This design was run with modified .lib files in place of the original ASAP7 PDK's. Gate delays, capacitances and power were changed (see the excerpt below), so these are not the results of the original ASAP7. The PDK's .lef, .gds and wire RC files are unchanged.

**config.mk**
```make
export PLATFORM = asap7
export DESIGN_NAME = frame_read_sched
export DESIGN_NICKNAME = d
export VERILOG_FILES = /design/src/rtl/frame_read_sched_pkg.sv /design/src/rtl/frame_read_sched_rr_arb2.sv /design/src/rtl/frame_read_sched.sv
export SDC_FILE = /design/constraint.sdc
export NUM_CORES = 1
export LEC_CHECK = 0
export ABC_AREA = 1
export ABC_CLOCK_PERIOD_IN_PS = 610
export BUFFER_PORTS_ARGS = -buffer_cell BUFx2_ASAP7_75t_R
export CORE_UTILIZATION = 47
export CORNER = TC
export DETAILED_ROUTE_END_ITERATION = 6
export HOLD_SLACK_MARGIN = 3.0
export PLACE_DENSITY = 0.69
export SKIP_CTS_REPAIR_TIMING = 1
export SLEW_MARGIN = 40
export SYNTH_ARGS = -nofsm -noshare
export SYNTH_HDL_FRONTEND = slang
export SYNTH_SLANG_ARGS = --single-unit
export TC_NLDM_LIB_FILES = /design/modified/asap7sc7p5t_AO_RVT_TT_nldm_211120.lib /design/modified/asap7sc7p5t_INVBUF_RVT_TT_nldm_220122.lib /design/modified/asap7sc7p5t_OA_RVT_TT_nldm_211120.lib /design/modified/asap7sc7p5t_SIMPLE_RVT_TT_nldm_211120.lib /design/modified/asap7sc7p5t_SEQ_RVT_TT_nldm_220123.lib
```
**constraint.sdc**
```tcl
# times in ps, capacitances in fF
create_clock -name clk -period 610 [get_ports clk]
set_clock_uncertainty 5 [all_clocks]
set_input_delay 61 -clock clk [delete_from_list [all_inputs] [get_ports clk]]
set_output_delay 61 -clock clk [all_outputs]
set_load 1 [all_outputs]
```
**src/rtl/frame_read_sched_pkg.sv**
```systemverilog
// Shared types and constants for the frame read scheduler.
package frame_read_sched_pkg;

  typedef enum logic [2:0] {
    ST_IDLE  = 3'd0,
    ST_GRANT = 3'd1,
    ST_READ  = 3'd2,
    ST_DRAIN = 3'd3,
    ST_GAP   = 3'd4
  } state_t;

  localparam logic SEL_H = 1'b0;
  localparam logic SEL_V = 1'b1;

endpackage

```
**src/rtl/frame_read_sched_rr_arb2.sv**
```systemverilog
// Two-way round-robin arbiter: one-hot grant, tie goes to the FIFO not served last.
module rr_arb2
  import frame_read_sched_pkg::*;
(
  input  logic       clk,
  input  logic       reset,
  input  logic       i_en,
  input  logic [1:0] i_req,
  output logic [1:0] o_grant
);

  logic       r_last;
  logic [1:0] w_grant;

  // Grant decode; bit 0 = horizontal, bit 1 = vertical.
  always_comb begin
    w_grant = 2'b00;
    case (i_req)
      2'b01:   w_grant = 2'b01;
      2'b10:   w_grant = 2'b10;
      2'b11:   w_grant = (r_last == SEL_V) ? 2'b01 : 2'b10;
      default: w_grant = 2'b00;
    endcase
  end

  assign o_grant = w_grant;

  // Remember who was served so the next tie flips.
  always_ff @(posedge clk) begin
    if (!reset) begin
      r_last <= SEL_V;
    end else if (i_en && (w_grant != 2'b00)) begin
      r_last <= w_grant[1];
    end
  end

endmodule

```
**src/rtl/frame_read_sched.sv**
```systemverilog
// Frame read scheduler: arbitrates two FIFOs and reads WINDOW samples per frame,
// then drains the read pipeline and holds the feature blocks in reset for GAP cycles.
module frame_read_sched
  import frame_read_sched_pkg::*;
#(
  parameter int WINDOW = 64,
  parameter int GAP    = 4,
  parameter int RD_LAT = 1
) (
  input  logic       clk,
  input  logic       reset,
  input  logic       h_almost_full,
  input  logic       h_empty,
  input  logic       v_almost_full,
  input  logic       v_empty,
  output logic       h_rd_en,
  output logic       v_rd_en,
  output logic       sel,
  output logic       frame_start,
  output logic       sample_valid,
  output logic       frame_last,
  output logic       feat_reset,
  output logic       busy,
  output logic [7:0] frame_count,
  output logic       underrun
);

  localparam logic [7:0] WIN     = 8'(WINDOW);
  localparam logic [3:0] DRAIN_T = 4'(RD_LAT - 1);
  localparam logic [3:0] GAP_T   = (GAP > 0) ? 4'(GAP - 1) : 4'd0;

  state_t            r_state;
  state_t            w_state_nxt;
  logic [7:0]        r_cnt;
  logic [3:0]        r_tmr;
  logic [RD_LAT-1:0] r_sv_dly;
  logic [RD_LAT-1:0] r_fl_dly;
  logic              r_rd_last;
  logic              r_h_rd_en;
  logic              r_v_rd_en;
  logic              r_sel;
  logic              r_frame_start;
  logic              r_feat_reset;
  logic              r_busy;
  logic [7:0]        r_frame_count;
  logic              r_underrun;
  logic [1:0]        w_grant;
  logic              w_granted;
  logic              w_sel_empty;
  logic              w_want_rd;
  logic              w_issue;
  logic              w_stall;

  rr_arb2 u_arb (
    .clk     (clk),
    .reset   (reset),
    .i_en    (r_state == ST_IDLE),
    .i_req   ({v_almost_full, h_almost_full}),
    .o_grant (w_grant)
  );

  assign w_granted   = (r_state == ST_IDLE) && (w_grant != 2'b00);
  assign w_sel_empty = (r_sel == SEL_V) ? v_empty : h_empty;
  // A read is wanted for the cycle after GRANT and every READ cycle short of WINDOW.
  assign w_want_rd   = (r_state == ST_GRANT) || ((r_state == ST_READ) && (r_cnt < WIN));
  assign w_issue     = w_want_rd && !w_sel_empty;
  assign w_stall     = w_want_rd && w_sel_empty;

  // Next-state decode.
  always_comb begin
    w_state_nxt = r_state;
    case (r_state)
      ST_IDLE: begin
        if (w_granted) w_state_nxt = ST_GRANT;
        else           w_state_nxt = ST_IDLE;
      end
      ST_GRANT: w_state_nxt = ST_READ;
      ST_READ: begin
        if (r_cnt == WIN) w_state_nxt = ST_DRAIN;
        else              w_state_nxt = ST_READ;
      end
      ST_DRAIN: begin
        if (r_tmr != 4'd0) w_state_nxt = ST_DRAIN;
        else if (GAP != 0) w_state_nxt = ST_GAP;
        else               w_state_nxt = ST_IDLE;
      end
      ST_GAP: begin
        if (r_tmr != 4'd0) w_state_nxt = ST_GAP;
        else               w_state_nxt = ST_IDLE;
      end
      default: w_state_nxt = ST_IDLE;
    endcase
  end

  // State, counters, delay lines and registered outputs.
  always_ff @(posedge clk) begin
    if (!reset) begin
      r_state       <= ST_IDLE;
      r_cnt         <= 8'd0;
      r_tmr         <= 4'd0;
      r_sv_dly      <= '0;
      r_fl_dly      <= '0;
      r_rd_last     <= 1'b0;
      r_h_rd_en     <= 1'b0;
      r_v_rd_en     <= 1'b0;
      r_sel         <= SEL_H;
      r_frame_start <= 1'b0;
      r_feat_reset  <= 1'b1;
      r_busy        <= 1'b0;
      r_frame_count <= 8'd0;
      r_underrun    <= 1'b0;
    end else begin
      r_state       <= w_state_nxt;
      r_frame_start <= (w_state_nxt == ST_GRANT);
      r_busy        <= (w_state_nxt != ST_IDLE);
      r_feat_reset  <= (w_state_nxt == ST_IDLE);
      r_h_rd_en     <= w_issue && (r_sel == SEL_H);
      r_v_rd_en     <= w_issue && (r_sel == SEL_V);
      r_rd_last     <= w_issue && (r_cnt == (WIN - 8'd1));

      if (w_granted) begin
        r_sel <= w_grant[1];
        r_cnt <= 8'd0;
      end else if (w_issue) begin
        r_cnt <= r_cnt + 8'd1;
      end

      if (w_stall) begin
        r_underrun <= 1'b1;
      end

      case (r_state)
        ST_READ:  r_tmr <= DRAIN_T;
        ST_DRAIN: r_tmr <= (r_tmr == 4'd0) ? GAP_T : (r_tmr - 4'd1);
        ST_GAP:   r_tmr <= (r_tmr == 4'd0) ? 4'd0 : (r_tmr - 4'd1);
        default:  r_tmr <= 4'd0;
      endcase

      // Sample qualifiers follow the read enables by the FIFO read latency.
      r_sv_dly[0] <= r_h_rd_en | r_v_rd_en;
      r_fl_dly[0] <= r_rd_last;
      for (int i = 1; i < RD_LAT; i++) begin
        r_sv_dly[i] <= r_sv_dly[i-1];
        r_fl_dly[i] <= r_fl_dly[i-1];
      end

      if (r_fl_dly[RD_LAT-1]) begin
        r_frame_count <= r_frame_count + 8'd1;
      end
    end
  end

  assign h_rd_en      = r_h_rd_en;
  assign v_rd_en      = r_v_rd_en;
  assign sel          = r_sel;
  assign frame_start  = r_frame_start;
  assign sample_valid = r_sv_dly[RD_LAT-1];
  assign frame_last   = r_fl_dly[RD_LAT-1];
  assign feat_reset   = r_feat_reset;
  assign busy         = r_busy;
  assign frame_count  = r_frame_count;
  assign underrun     = r_underrun;

endmodule

```
**asap7_excerpts/config.mk**
```make
# Some lines of asap7/config.mk
# A value set with ?= is a default, which the design's own settings replace.
export DONT_USE_CELLS          = *x1p*_ASAP7* *xp*_ASAP7*
export DONT_USE_CELLS          += SDF* ICG*
export IO_PLACER_H             ?= M4
export IO_PLACER_V             ?= M5
export PLACE_DENSITY ?= 0.60
export MIN_ROUTING_LAYER       ?= M2
export MIN_CLK_ROUTING_LAYER   ?= M4
export MAX_ROUTING_LAYER       ?= M7
```
**asap7_excerpts/tech.lef**
```lef
# Some lines of asap7/lef/asap7_tech_1x_201209.lef
LAYER M2
  TYPE ROUTING ;
  DIRECTION HORIZONTAL ;
  WIDTH 0.018 ;
  PITCH 0.045 0.036 ;
END M2
LAYER M3
  TYPE ROUTING ;
  DIRECTION VERTICAL ;
  PITCH 0.036 ;
  WIDTH 0.018 ;
END M3
LAYER M4
  TYPE ROUTING ;
  DIRECTION HORIZONTAL ;
  PITCH 0.048 ;
  WIDTH 0.024 ;
END M4
LAYER M5
  TYPE ROUTING ;
  DIRECTION VERTICAL ;
  PITCH 0.048 ;
  WIDTH 0.024 ;
END M5
LAYER M6
  TYPE ROUTING ;
  DIRECTION HORIZONTAL ;
  PITCH 0.064 ;
  WIDTH 0.032 ;
END M6
LAYER M7
  TYPE ROUTING ;
  DIRECTION VERTICAL ;
  PITCH 0.064 ;
  WIDTH 0.032 ;
  TYPE ROUTING ;
  DIRECTION VERTICAL ;
END M7
# Some lines of asap7/lef/asap7sc7p5t_28_R_1x_220121a.lef
SITE asap7sc7p5t
  CLASS CORE ;
  SIZE 0.054 BY 0.270 ;
END asap7sc7p5t
```
**asap7_excerpts/setRC.tcl**
```tcl
# Some lines of asap7/setRC.tcl
# kohm/um and fF/um, for estimates until the routed wires are extracted.
set_layer_rc -layer M2 -resistance 4.62311E-02 -capacitance 1.84542E-01
set_layer_rc -layer M3 -resistance 3.63251E-02 -capacitance 1.53955E-01
set_layer_rc -layer M4 -resistance 2.03083E-02 -capacitance 1.89434E-01
set_layer_rc -layer M5 -resistance 1.93005E-02 -capacitance 1.71593E-01
set_layer_rc -layer M6 -resistance 1.18619E-02 -capacitance 1.76146E-01
set_layer_rc -layer M7 -resistance 1.25311E-02 -capacitance 1.47030E-01
set_wire_rc -signal -resistance 3.23151E-02 -capacitance 1.73323E-01
set_wire_rc -clock -resistance 5.13971E-02 -capacitance 1.44549E-01
```
**asap7_excerpts/modified/cells.lib**
```liberty
/* Modified .lib (not the original ASAP7 values) */
/* An excerpt, not the whole library; the values are the modified ones that the flow read. Cells:
   for some kinds of gate, the type with the most total area after synthesis of the first run. Some
   cells of the worst setup path after synthesis of the first run are included. Delay tables are
   given for some arcs of that path, cut to the rows and columns near its slews and loads. Of an
   arc's conditions, only those that set its delay on the path are kept. Further tables are
   examples, with their first few index points only. All files have the units and conditions of the
   first. Other cells, attributes and tables are omitted. */
/* /design/modified/asap7sc7p5t_AO_RVT_TT_nldm_211120.lib (modified) */
library (asap7sc7p5t_AO_RVT_TT_nldm_211120) {
  delay_model : table_lookup;
  capacitive_load_unit (1,ff);
  leakage_power_unit : "1pW";
  time_unit : "1ps";
  voltage_unit : "1V";
  nom_voltage : 0.7;
  lu_table_template (delay_template_7x7_x1) {
    variable_1 : input_net_transition;
    variable_2 : total_output_net_capacitance;
  }
  cell (AO21x2_ASAP7_75t_R) {
    area : 0.10206;
    pin (Y) {
      direction : output;
      function : "(A1 * A2) + (B)";
      timing () {
        related_pin : "B";
        timing_sense : positive_unate;
        timing_type : combinational;
        when : "(!A1 * A2)";
        cell_fall (delay_template_7x7_x1) {
          index_1 ("10, 20, 40");
          index_2 ("2.88, 5.76");
          values ( \
            "41.8562, 49.8521", \
            "45.4479, 53.4472", \
            "52.2451, 60.1869" \
          );
        }
      }
    }
    pin (A1) {
      direction : input;
      capacitance : 0.628663;
    }
    pin (A2) {
      direction : input;
      capacitance : 0.646134;
    }
    pin (B) {
      direction : input;
      capacitance : 0.646864;
    }
  }
  cell (AOI21x1_ASAP7_75t_R) {
    area : 0.11664;
    leakage_power () {
      value : 119.341;
    }
    pin (Y) {
      direction : output;
      function : "(!A1 * !B) + (!A2 * !B)";
    }
    pin (A1) {
      direction : input;
      capacitance : 1.25715;
    }
    pin (A2) {
      direction : input;
      capacitance : 1.08852;
    }
    pin (B) {
      direction : input;
      capacitance : 1.28184;
    }
  }
}
/* /design/modified/asap7sc7p5t_INVBUF_RVT_TT_nldm_220122.lib (modified) */
library (asap7sc7p5t_INVBUF_RVT_TT_nldm_211120) {
  lu_table_template (delay_template_7x7_x1) {
    variable_1 : input_net_transition;
    variable_2 : total_output_net_capacitance;
  }
  power_lut_template (power_template_7x7_x1) {
    variable_1 : input_transition_time;
    variable_2 : total_output_net_capacitance;
  }
  cell (BUFx2_ASAP7_75t_R) {
    area : 0.0729;
    leakage_power () {
      value : 80.4913;
    }
    pin (Y) {
      direction : output;
      function : "A";
      timing () {
        related_pin : "A";
        timing_sense : positive_unate;
        timing_type : combinational;
        cell_rise (delay_template_7x7_x1) {
          index_1 ("5, 10, 20");
          index_2 ("1.44, 2.88");
          values ( \
            "15.0824, 18.0353", \
            "16.6656, 19.5565", \
            "19.5428, 22.4532" \
          );
        }
      }
    }
    pin (A) {
      direction : input;
      capacitance : 0.619764;
    }
  }
  cell (INVx1_ASAP7_75t_R) {
    area : 0.04374;
    leakage_power () {
      value : 34.2764;
    }
    pin (Y) {
      direction : output;
      function : "!A";
      timing () {
        related_pin : "A";
        timing_sense : negative_unate;
        timing_type : combinational;
        cell_rise (delay_template_7x7_x1) {
          index_1 ("5, 10");
          index_2 ("0.72, 1.44");
          values ( \
            "6.42365, 9.15236", \
            "8.0904, 10.8028" \
          );
        }
      }
      internal_power () {
        related_pin : "A";
        rise_power (power_template_7x7_x1) {
          index_1 ("5, 10");
          index_2 ("0.72, 1.44, 2.88");
          values ( \
            "0.156833, 0.160937, 0.163709", \
            "0.149946, 0.153817, 0.155003" \
          );
        }
      }
    }
    pin (A) {
      direction : input;
      capacitance : 0.533138;
    }
  }
}
/* /design/modified/asap7sc7p5t_OA_RVT_TT_nldm_211120.lib (modified) */
library (asap7sc7p5t_OA_RVT_TT_nldm_211120) {
  lu_table_template (delay_template_7x7_x1) {
    variable_1 : input_net_transition;
    variable_2 : total_output_net_capacitance;
  }
  cell (OA21x2_ASAP7_75t_R) {
    area : 0.10206;
    leakage_power () {
      value : 181.378;
    }
    pin (Y) {
      direction : output;
      function : "(A1 * B) + (A2 * B)";
      timing () {
        related_pin : "A1";
        timing_sense : positive_unate;
        timing_type : combinational;
        cell_rise (delay_template_7x7_x1) {
          index_1 ("5, 10");
          index_2 ("1.44, 2.88");
          values ( \
            "32.3937, 38.0576", \
            "34.7295, 40.3894" \
          );
        }
      }
    }
    pin (A1) {
      direction : input;
      capacitance : 0.599059;
    }
    pin (A2) {
      direction : input;
      capacitance : 0.631682;
    }
    pin (B) {
      direction : input;
      capacitance : 0.618466;
    }
  }
}
/* /design/modified/asap7sc7p5t_SIMPLE_RVT_TT_nldm_211120.lib (modified) */
library (asap7sc7p5t_SIMPLE_RVT_TT_nldm_211120) {
  lu_table_template (delay_template_7x7_x1) {
    variable_1 : input_net_transition;
    variable_2 : total_output_net_capacitance;
  }
  power_lut_template (power_template_7x7_x1) {
    variable_1 : input_transition_time;
    variable_2 : total_output_net_capacitance;
  }
  cell (AND2x2_ASAP7_75t_R) {
    area : 0.08748;
    pin (Y) {
      direction : output;
      function : "(A * B)";
      timing () {
        related_pin : "B";
        timing_sense : positive_unate;
        timing_type : combinational;
        cell_rise (delay_template_7x7_x1) {
          index_1 ("5, 10");
          index_2 ("1.44, 2.88, 5.76");
          values ( \
            "17.6425, 20.9297, 26.6563", \
            "19.1482, 22.4291, 28.1353" \
          );
        }
      }
    }
    pin (A) {
      direction : input;
      capacitance : 0.410827;
    }
    pin (B) {
      direction : input;
      capacitance : 0.447374;
    }
  }
  cell (AND2x4_ASAP7_75t_R) {
    area : 0.1458;
    pin (Y) {
      direction : output;
      function : "(A * B)";
      timing () {
        related_pin : "A";
        timing_sense : positive_unate;
        timing_type : combinational;
        cell_fall (delay_template_7x7_x1) {
          index_1 ("10, 20, 40");
          index_2 ("2.88, 5.76, 11.52");
          values ( \
            "19.145, 21.9552, 26.7621", \
            "22.522, 25.348, 30.1298", \
            "28.6155, 31.4394, 36.3081" \
          );
        }
      }
    }
    pin (A) {
      direction : input;
      capacitance : 0.869397;
    }
    pin (B) {
      direction : input;
      capacitance : 0.838454;
    }
  }
  cell (AND3x1_ASAP7_75t_R) {
    area : 0.08748;
    leakage_power () {
      value : 59.4484;
    }
    pin (Y) {
      direction : output;
      function : "(A * B * C)";
      internal_power () {
        related_pin : "C";
        rise_power (power_template_7x7_x1) {
          index_1 ("5, 10, 20");
          index_2 ("0.72, 1.44, 2.88");
          values ( \
            "0.131725, 0.137471, 0.143647", \
            "0.127394, 0.132876, 0.139089", \
            "0.121008, 0.125982, 0.129068" \
          );
        }
      }
    }
    pin (A) {
      direction : input;
      capacitance : 0.501292;
    }
    pin (B) {
      direction : input;
      capacitance : 0.470063;
    }
    pin (C) {
      direction : input;
      capacitance : 0.469446;
    }
  }
  cell (NAND2x1_ASAP7_75t_R) {
    area : 0.08748;
    leakage_power () {
      value : 103.096;
    }
    pin (Y) {
      direction : output;
      function : "(!A) + (!B)";
      timing () {
        related_pin : "A";
        timing_sense : negative_unate;
        timing_type : combinational;
        cell_rise (delay_template_7x7_x1) {
          index_1 ("5, 10, 20");
          index_2 ("0.72, 1.44");
          values ( \
            "15.3581, 19.7451", \
            "17.8969, 22.4279", \
            "23.311, 27.7567" \
          );
        }
      }
    }
    pin (A) {
      direction : input;
      capacitance : 1.04959;
    }
    pin (B) {
      direction : input;
      capacitance : 1.04975;
    }
  }
  cell (NOR2x1_ASAP7_75t_R) {
    area : 0.08748;
    leakage_power () {
      value : 64.009;
    }
    pin (Y) {
      direction : output;
      function : "(!A * !B)";
      timing () {
        related_pin : "A";
        timing_sense : negative_unate;
        timing_type : combinational;
        cell_fall (delay_template_7x7_x1) {
          index_1 ("20, 40, 80");
          index_2 ("0.72, 1.44, 2.88");
          values ( \
            "19.5352, 23.4903, 30.455", \
            "25.8962, 31.4456, 40.133", \
            "35.0156, 42.0542, 54.0517" \
          );
        }
      }
    }
    pin (A) {
      direction : input;
      capacitance : 0.941278;
    }
    pin (B) {
      direction : input;
      capacitance : 0.956149;
    }
  }
  cell (OR2x2_ASAP7_75t_R) {
    area : 0.08748;
    leakage_power () {
      value : 130.662;
    }
    pin (Y) {
      direction : output;
      function : "(A) + (B)";
      timing () {
        related_pin : "A";
        timing_sense : positive_unate;
        timing_type : combinational;
        cell_rise (delay_template_7x7_x1) {
          index_1 ("5, 10, 20");
          index_2 ("1.44, 2.88");
          values ( \
            "20.9329, 24.7499", \
            "22.9289, 26.7639", \
            "26.7387, 30.5241" \
          );
        }
      }
    }
    pin (A) {
      direction : input;
      capacitance : 0.476314;
    }
    pin (B) {
      direction : input;
      capacitance : 0.489518;
    }
  }
  cell (XNOR2x2_ASAP7_75t_R) {
    area : 0.16038;
    leakage_power () {
      value : 203.422;
    }
    pin (Y) {
      direction : output;
      function : "(A * B) + (!A * !B)";
    }
    pin (A) {
      direction : input;
      capacitance : 0.807304;
    }
    pin (B) {
      direction : input;
      capacitance : 0.780489;
    }
  }
  cell (XOR2x2_ASAP7_75t_R) {
    area : 0.16038;
    pin (Y) {
      direction : output;
      function : "(A * !B) + (!A * B)";
      timing () {
        related_pin : "A";
        timing_sense : negative_unate;
        timing_type : combinational;
        when : "B";
        cell_rise (delay_template_7x7_x1) {
          index_1 ("10, 20");
          index_2 ("1.44, 2.88");
          values ( \
            "30.0803, 33.4667", \
            "32.9781, 36.3284" \
          );
        }
      }
    }
    pin (A) {
      direction : input;
      capacitance : 0.764295;
    }
    pin (B) {
      direction : input;
      capacitance : 0.806786;
    }
  }
}
/* /design/modified/asap7sc7p5t_SEQ_RVT_TT_nldm_220123.lib (modified) */
library (asap7sc7p5t_SEQ_RVT_TT_nldm_220123) {
  lu_table_template (delay_template_7x7) {
    variable_1 : input_net_transition;
    variable_2 : total_output_net_capacitance;
  }
  power_lut_template (passive_power_template_7x1) {
    variable_1 : input_transition_time;
  }
  cell (DFFHQNx1_ASAP7_75t_R) {
    area : 0.2916;
    leakage_power () {
      value : 192.979;
    }
    pin (QN) {
      direction : output;
      function : "IQN";
      timing () {
        related_pin : "CLK";
        timing_sense : non_unate;
        timing_type : rising_edge;
        cell_rise (delay_template_7x7) {
          index_1 ("5, 10, 20");
          index_2 ("2.88, 5.76");
          values ( \
            "83.5729, 102.203", \
            "85.9989, 104.627", \
            "90.5612, 109.191" \
          );
        }
      }
    }
    pin (CLK) {
      direction : input;
      capacitance : 0.564936;
      internal_power () {
        when : "(!D * !QN)";
        fall_power (passive_power_template_7x1) {
          index_1 ("5, 10");
          values ( \
            "0.728773, 0.724414" \
          );
        }
      }
    }
    pin (D) {
      direction : input;
      capacitance : 0.664998;
    }
    ff (IQN,IQNN) {
      clocked_on : "CLK";
      next_state : "!D";
    }
  }
}
```
The following results are with the modified .lib, not the original.
### The excerpt's cells in the synthesized netlist of the first run

Cells by type
* DFFHQNx1: count 34, area of all instances 9.914 µm²
* AND3x1: count 21, area of all instances 1.837 µm²
* INVx1: count 40, area of all instances 1.750 µm²
* AND2x2: count 16, area of all instances 1.400 µm²
* NOR2x1: count 13, area of all instances 1.137 µm²
* AOI21x1: count 8, area of all instances 0.933 µm²
* OA21x2: count 8, area of all instances 0.816 µm²
* XNOR2x2: count 3, area of all instances 0.481 µm²
* AND2x4: count 3, area of all instances 0.437 µm²
* XOR2x2: count 2, area of all instances 0.321 µm²
* NAND2x1: count 2, area of all instances 0.175 µm²
* AO21x2: count 1, area of all instances 0.102 µm²
* OR2x2: count 1, area of all instances 0.087 µm²
* BUFx2: count 1, area of all instances 0.073 µm²
* types not in the excerpt (12): count 34, area of all instances 3.383 µm²
* total: count 187, area of all instances 22.847 µm²

### Cell delays on the worst setup path before layout of the first run

Ideal clock, no wire load.

* path kind: register to register
* launch clock arrival: 0.0 ps

Arcs
* DFFHQNx1: pins CLK->QN, transitions rise->rise, slew at the input 0.0 ps, load capacitance 3.59 fF, arc delay 85.8 ps, output arrival 85.8 ps
* NOR2x1: pins A->Y, transitions rise->fall, slew at the input 60.2 ps, load capacitance 1.11 fF, arc delay 33.9 ps, output arrival 119.6 ps
* AO21x2: pins B->Y, transitions fall->fall, slew at the input 34.3 ps, load capacitance 4.45 fF, arc delay 54.6 ps, output arrival 174.3 ps
* AND2x4: pins A->Y, transitions fall->fall, slew at the input 30.7 ps, load capacitance 7.01 fF, arc delay 29.7 ps, output arrival 203.9 ps
* XOR2x2: pins A->Y, transitions fall->rise, slew at the input 15.3 ps, load capacitance 0.45 fF, arc delay 29.3 ps, output arrival 233.2 ps
* AND2x2: pins B->Y, transitions rise->rise, slew at the input 7.7 ps, load capacitance 0.66 fF, arc delay 16.7 ps, output arrival 249.9 ps

* arrival: 249.9 ps
* required time: 582.4 ps
* setup slack: 332.5 ps

The following results are with the modified .lib, not the original.
==> results_dict.tcl, run 1 <==
set metrics [dict create \
    seq_power_share 0.610 \
    nNetsFinal 221 \
    seq_area_frac_synth 0.434 \
    worst_hold_path_type "input pin to register" \
    hpwl_um 267 \
    num-fill-cells 255 \
    worst_slew_pin_slew_ps 64.9 \
    cts_buffers 5 \
    die_w_um 8.97 \
    num_vias 1481 \
    ctsLongestPathBuffers 2 \
    p_leak_nw 18.4 \
    drt_iter0_drc 28 \
    finalPower_uw 145 \
    fp-row-count 25 \
    fin_tns_setup_ps 0 \
    root_buffer "BUFx2" \
    port_buffers 22 \
    syn_avg_cell_area_um2 0.122 \
    first_pass_iters 3 \
    setup_ws_ps 315 \
    synth_fa_ha_area_frac 0 \
    finalSetupViolCount 0 \
    die_y_um 8.97 \
    grt_usage 0.0580 \
    pin_count 23 \
    syn2layout_area_growth_pct 15.3 \
    dieArea_um2 80.5 \
    clock_power_share 0.255 \
    design.core.area_um2 46.7 \
    netlist_area_um2 22.8 \
    end_kind "register" \
    status "completed" \
    power_density_nw_per_um2 5500 \
    p_int_uw 109 \
    critical_path_class "register to register" \
    required_ps 637 \
    grt_max_degree 15 \
    synth_comb_area_leader "simple AND/OR/NAND/NOR gates" \
    final_antenna_net_count 0 \
    ys.warnings.count 1 \
    synth-simple-area-share 0.279 \
    finalWeightedCongestion 0.514 \
    switching_share 0.247 \
    clk_latency_ps 47 \
    place_ws_ps 319 \
    p_switching_uw 35.8 \
    syn_nets 193 \
    cp_max_fo 9 \
    finalHoldViolCount 0 \
    startpoint_type "register" \
    syn_inst 187 \
    vdd_ir_drop_max_v 0.00105 \
    synth_xor_area_frac 0.0428 \
    drv_cap 0 \
    grt_pass1_vias 1426 \
    initial_core_util 0.490 \
    synth_compound_area_frac 0.144 \
    post-route-drc-count 0 \
    rsz0062_at_grt "no" \
    gr-total-overflow 0 \
    period_share 0.483 \
    avgViaCountPerCell 5.59 \
    fmax_ghz 3.39 \
    n_antenna_cell 0 \
    wirelength_um 346 \
    drive_gt1_frac 0.349 \
    cp.arrival_ps 321 \
    synth_cell_type_count 26 \
    grt_pass1_wl_um 583 \
    ys_ff_latch 34 \
    tritoncts "built" \
    clk_pin_slew_ps 32 \
    final_max_slew_viol_count 0 \
    clock_sinks 34 \
    cts-htree-levels 2 \
    finalCriticalPeriod_ps 295 \
    maxSlewHeadroom 0.797 \
    wl_per_cell_um 1.31 \
    p_comb_frac 0.135 \
]
[stage by stage]
| step | std cells | hold slack [ps] | utilization | cell area (um^2) |
|---|---|---|---|---|
| floorplan | 187 | 61.5 | - | 22.8 |
| global placement | 258 | 73.2 | 0.554 | 25.8 |
| detailed placement | 258 | 73.1 | 0.554 | 25.8 |
| CTS | 265 | 17.0 | 0.565 | 26.3 |
| global route | 265 | 16.9 | 0.565 | 26.3 |
| finish | 265 | 18.0 | 0.565 | 26.3 |
[cell usage in the layout, fill, tap and decap left out, drive strengths merged]
cell / n
XNOR2: 3
AO21: 11
BUF: 27
NAND2: 2
AOI211: 1
AOI21: 8
AND3: 23
NOR2: 15
OR2: 1
AND2: 19
OAI22: 1
OAI21: 2
INV: 50
XOR2: 3
OR3: 1
OA21: 8
DFFHQN: 34
AND4: 6
[path summary, 6_finish.rpt]
path,to,depth (start not counted),startpoint,slack (ps)
max,r_cnt[0],5,sel,315
min,h_rd_en,3,h_empty,18
max reg2reg,r_cnt[0],5,sel,315
min reg2reg,frame_last,1,r_rd_last,65
[cell type report]
cell class | instances | area (um^2) | area share
clock inverter | 2 | 0.146 | 0.00553
sequential | 34 | 9.91 | 0.376
tap | 50 | 1.46 | 0.0553
timing repair buffer | 22 | 1.60 | 0.0609
inverter | 48 | 2.23 | 0.0847
multi-input combinational | 104 | 10.6 | 0.403
clock buffer | 5 | 0.365 | 0.0138
[power groups by stage]
stage	sequential (mW)	clock [mW]	combinational, mW
3_3_place_gp	0.0920	0	0.0193
6_report	0.0883	0.0370	0.0195
2_1_floorplan	0.0919	0	0.0158
3_5_place_dp	0.0921	0	0.0196
5_1_grt	0.0885	0.0396	0.0204
4_1_cts	0.0883	0.0377	0.0197
[critical path, cell delays in order (launching register included)]
cell      delay [ps]
DFFHQNx1         101
NOR2x1            36
AO21x2            57
AND2x4            31
XOR2x2            30
AND2x2            17
[registers in the layout, summed over array words and instances, names as in the netlist]
signal,count
frame_start,1
sel,1
feat_reset,1
busy,1
sample_valid,1
underrun,1
frame_last,1
r_rd_last,1
r_state,3
frame_count,8
v_rd_en,1
r_cnt,8
u_arb.r_last,1
h_rd_en,1
r_tmr,4
[synthesized netlist by cell type]
library cell | count | area share
INVx1 | 40 | 0.077
DFFHQNx1 | 34 | 0.43
AND3x1 | 21 | 0.080
AND2x2 | 16 | 0.061
NOR2x1 | 13 | 0.050
AO21x1 | 10 | 0.038
AOI21x1 | 8 | 0.041
OA21x2 | 8 | 0.036
INVx2 | 7 | 0.018
AND4x1 | 6 | 0.027
AND2x4 | 3 | 0.019
XNOR2x2 | 3 | 0.021
NAND2x1 | 2 | 0.0077
NOR2x2 | 2 | 0.013
OAI21x1 | 2 | 0.010
XOR2x2 | 2 | 0.014
AND3x2 | 1 | 0.0045
AND3x4 | 1 | 0.0089
AO21x2 | 1 | 0.0045
AOI211x1 | 1 | 0.0077
BUFx2 | 1 | 0.0032
INVx3 | 1 | 0.0032
OAI22x1 | 1 | 0.0064
OR2x2 | 1 | 0.0038
OR3x1 | 1 | 0.0038
XOR2x1 | 1 | 0.0077
[metal layers]
metal,wire (um),vias to the layer above,GRT usage
M3,169,51,0.115
M2,139,781,0.119
M1,-,634,-
M7,0,-,0
M6,0,0,0
M5,12,0,0.0220
M4,25,15,0.0262
[logic make-up (layout without fill, tap and decap cells)]
logic type,count (synthesis),count (layout)
AOI/OAI and AO/OA,31,31
DFF,34,34
and+or+nand+nor,67,67
xor gates and xnor gates,6,6
buffers and inverters,49,77
No activity file was read; power rests on OpenSTA's default activity.
==> run 2, diff against run 1 <==
Settings changed: ABC_CLOCK_PERIOD_IN_PS 610 to 280.
Clock period 610 ps to 280 ps, I/O delays scaled along.
The following results are with the modified .lib, not the original.
==> run 2 against run 1 <==
  * Die area unchanged
  * Hold slack got worse by 5.9 ps
  * Setup slack lost 310 ps
  * Final cell count up 5.7%
  * Flip-flop and latch count did not move
  * Design area is 4.8% higher
  * Critical path type unchanged
  * Critical endpoint is now r_cnt[7]
  * Largest cell class unchanged
  * Largest power group unchanged
  * Highest routed layer unchanged
==> results_dict.tcl, run 2 (synthesis gave the netlist of run 1 again) <==
set metrics [dict create \
    status "completed" \
    finalCriticalPeriod_ps 275 \
    wl_m2_um 142 \
    drv_cap 0 \
    grt_pass1_wl_um 588 \
    fp-row-count 25 \
    n_antenna_cell 0 \
    avgViaCountPerCell 5.49 \
    fmax_ghz 3.64 \
    seq_power_share 0.588 \
    maxSlewHeadroom 0.823 \
    die_w_um 8.97 \
    wirelength_um 358 \
    final_antenna_net_count 0 \
    worst_slew_pin_slew_ps 56.8 \
    grt_pass1_vias 1473 \
    gr-total-overflow 0 \
    pin_count 23 \
    setup_ws_ps 4.97 \
    grt_usage 0.0580 \
    cts-htree-levels 2 \
    port_buffers 22 \
    final-seq-area_um2 9.91 \
    rsz0062_at_grt "yes" \
    drt_iter0_drc 45 \
    dieArea_um2 80.5 \
    final_max_slew_viol_count 0 \
    end_kind "register" \
    startpoint_type "register" \
    num_vias 1538 \
    final_common_cell "INVx1" \
    design.core.area_um2 46.7 \
    grt_max_degree 15 \
    drive_gt1_frac 0.396 \
    clk_pin_slew_ps 30 \
    first_pass_iters 2 \
    vdd_ir_drop_max_v 0.00245 \
    multi_input_area_um2 10.7 \
    finalPower_uw 327 \
    clk_latency_ps 47 \
    syn2layout_area_growth_pct 20.8 \
    highest_layer "M5" \
    place_ws_ps 9.57 \
    post-route-drc-count 0 \
    clock_sinks 34 \
    cp.arrival_ps 302 \
    die_y_um 8.97 \
    p_int_uw 249 \
    worst_hold_path_type "input pin to register" \
    wl_per_cell_um 1.28 \
    finalSetupViolCount 0 \
    root_buffer "BUFx2" \
    critical_path_class "register to register" \
    wl_m3_um 177 \
    switching_share 0.239 \
    initial_core_util 0.490 \
    hpwl_um 273 \
    clock_power_share 0.265 \
    p_switching_uw 78.0 \
    power_density_nw_per_um2 11800 \
    wl_m4_um 26 \
    final_cell_mix "INVx1 (41), DFFHQNx1 (34), BUFx2 (33)" \
    ctsLongestPathBuffers 2 \
    cts_buffers 5 \
    period_share 0.982 \
    required_ps 307 \
    tritoncts "built" \
    finalWeightedCongestion 0.517 \
    finalHoldViolCount 0 \
    p_comb_frac 0.147 \
    num-fill-cells 262 \
    nNetsFinal 235 \
    cp_max_fo 4 \
    p_leak_nw 19.6 \
]
==> run 2: path summary, 6_finish.rpt <==
check                start     endpoint  slack, ps  cells past startpoint
max               r_cnt[1]     r_cnt[7]          5                      6
min          v_almost_full  frame_start         12                      3
max reg2reg       r_cnt[1]     r_cnt[7]          5                      6
min reg2reg      r_rd_last   frame_last         68                      1
==> run 2: metal layers <==
metal  global-route usage  vias up
M6                      0        0
M3                  0.115       56
M1                      -      662
M2                  0.120      804
M4                 0.0236       16
M5                 0.0247        0
M7                      0        -
==> run 2: metrics by stage <==
| step | setup TNS (ps) | instances | cell area [um^2] | hold slack (ps) | utilization |
|---|---|---|---|---|---|
| 3_3_place_gp | 0 | 264 | 26.4 | 42.8 | 0.565 |
| 6_report | 0 | 280 | 27.6 | 12.1 | 0.592 |
| 5_1_grt | -3.62 | 280 | 27.6 | 11.5 | 0.592 |
| 2_1_floorplan | 0 | 187 | 22.8 | 28.5 | - |
| 4_1_cts | 0 | 272 | 27.0 | -18.0 | 0.578 |
| 3_5_place_dp | 0 | 264 | 26.4 | 43.9 | 0.565 |
==> run 2: power by group through the flow <==
stage                     Sequential (mW)  Clock (mW)  Combinational, mW
after CTS                           0.192      0.0892             0.0448
after detailed placement            0.200           0             0.0448
after floorplan                     0.200           0             0.0343
final                               0.192      0.0866             0.0482
after global placement              0.200           0             0.0442
after global routing                0.192      0.0928             0.0504
==> run 2: final cells by class <==
class,count,area share
timing repair buffer,36,0.0993
clock inverter,2,0.00423
tap,50,0.0528
clock buffer,6,0.0174
sequential,34,0.359
multi-input combinational,104,0.386
inverter,48,0.0808
==> run 2: worst max-delay path, cell delays in order (launching register included) <==
cell and delay, ps:
DFFHQNx1 95, NOR2x2 24, AND2x2 23, AND3x1 34, AND4x1 40, XOR2x1 21, AND2x2 18
==> run 3, diff against run 2 <==
Settings changed: REMOVE_ABC_BUFFERS set to 1.
The following results are with the modified .lib, not the original.
==> run 3 against run 2 <==
  * Clock power rose by 55%
  * Critical path type unchanged
  * Non-clock buffer count did not move
  * Largest cell class unchanged
  * Register-to-register slack barely moved
==> results_dict.tcl, run 3 (synthesis gave the netlist of run 1 again) <==
set metrics [dict create \
    port_buffers 22 \
    final_common_cell "INVx1" \
    whs_ps 8.30 \
    drive_gt1_frac 0.400 \
    grt_max_degree 15 \
    cp_max_fo 9 \
    n_antenna_cell 0 \
    wl_per_cell_um 1.28 \
    num_vias 1576 \
    final_max_slew_viol_count 0 \
    hpwl_um 277 \
    die_y_um 8.97 \
    finalSetupViolCount 0 \
    dieArea_um2 80.5 \
    startpoint_type "register" \
    root_buffer "BUFx2" \
    worst_path_max_delay_cell "DFFHQNx1" \
    clock_sinks 34 \
    power_density_nw_per_um2 13400 \
    multi_input_area_um2 10.6 \
    clk_latency_ps 48 \
    fin_tns_setup_ps 0 \
    fp-row-count 25 \
    finalPower_uw 376 \
    path_cells "NOR2x1, AO21x2, AND2x4, XOR2x2, AND2x2" \
    syn2layout_area_growth_pct 22.7 \
    die_w_um 8.97 \
    final_antenna_net_count 0 \
    p_leak_nw 20.1 \
    rsz0062_at_grt "yes" \
    status "completed" \
    maxSlewHeadroom 0.817 \
    grt_usage 0.0604 \
    wirelength_um 359 \
    initial_core_util 0.490 \
    finalHoldViolCount 0 \
    grt_pass1_vias 1506 \
    drv_cap 0 \
    fmax_ghz 3.65 \
    ctsLongestPathBuffers 2 \
    design.core.area_um2 46.7 \
    nNetsFinal 235 \
    required_ps 308 \
    finalCriticalPeriod_ps 274 \
    final-seq-area_um2 9.91 \
    avgViaCountPerCell 5.63 \
    drt_iter0_drc 25 \
    pin_count 23 \
    final_cell_mix "INVx1 (39), DFFHQNx1 (34), BUFx2 (31)" \
    slowest_delay_ps 88 \
    gr-total-overflow 0 \
    first_pass_iters 2 \
    cts-htree-levels 2 \
    cp.arrival_ps 302 \
    finalWeightedCongestion 0.506 \
    critical_path_class "register to register" \
    postLayoutCoreUtil 0.601 \
    tritoncts "built" \
    worst_hold_path_type "input pin to register" \
    cts_buffers 5 \
    end_kind "register" \
    clk_pin_slew_ps 32 \
    worst_slew_pin_slew_ps 58.5 \
    num-fill-cells 250 \
    period_share 0.978 \
    grt_pass1_wl_um 604 \
    vdd_ir_drop_max_v 0.00378 \
    post-route-drc-count 0 \
]
==> run 3: cell count changes in the layout (fill, tap and decap cells not counted), sizes merged <==
cell	before	now
INV	50	49
BUF	42	43
==> run 3: final cells by class <==
cell class / count / share of cell area
clock buffers: 7 / 0.0328
clock inverters: 1 / 0.00260
inverters: 48 / 0.0801
repair buffers: 36 / 0.0989
flip-flops and latches: 34 / 0.354
multi-input cells: 104 / 0.380
well taps: 50 / 0.0520
==> run 3: power breakdown <==
group / internal [mW] / switching, mW
clock: 0.0770 / 0.0572
sequential: 0.190 / 0.00233
combinational: 0.0261 / 0.0232
==> run 3: final timing paths <==
check,endpoint,depth (start not counted),slack (ps),start
worst min-delay path,v_rd_en,4,8,v_empty
worst max-delay path,r_cnt[0],5,6,sel
worst min register to register,frame_last,1,68,r_rd_last
worst max register to register,r_cnt[0],5,6,sel
==> run 3: critical path, delay by kind of cell, from the launching register on <==
family	cells	cell delay (ps)
AOI/OAI and AO/OA	1	56
xor gates and xnor gates	1	30
DFF	1	88
and+or+nand+nor	3	79
==> run 3: per-stage QoR <==
| step | instance area (um^2) | setup WS, ps | instances |
|---|---|---|---|
| 2_1_floorplan | 22.8 | 2.47 | 186 |
| 3_3_place_gp | 26.4 | 15.2 | 264 |
| 3_5_place_dp | 26.4 | 7.81 | 264 |
| 4_1_cts | 27.4 | 4.28 | 272 |
| 5_1_grt | 28.0 | -4.85 | 280 |
| 6_report | 28.0 | 6.19 | 280 |
==> run 3: layer usage <==
layer	vias to the layer above	wire length, um	GRT usage
M1	662	-	-
M2	834	141	0.121
M3	61	176	0.120
M4	19	23	0.0210
M5	0	18	0.0330
M6	0	0	0
M7	-	0	0
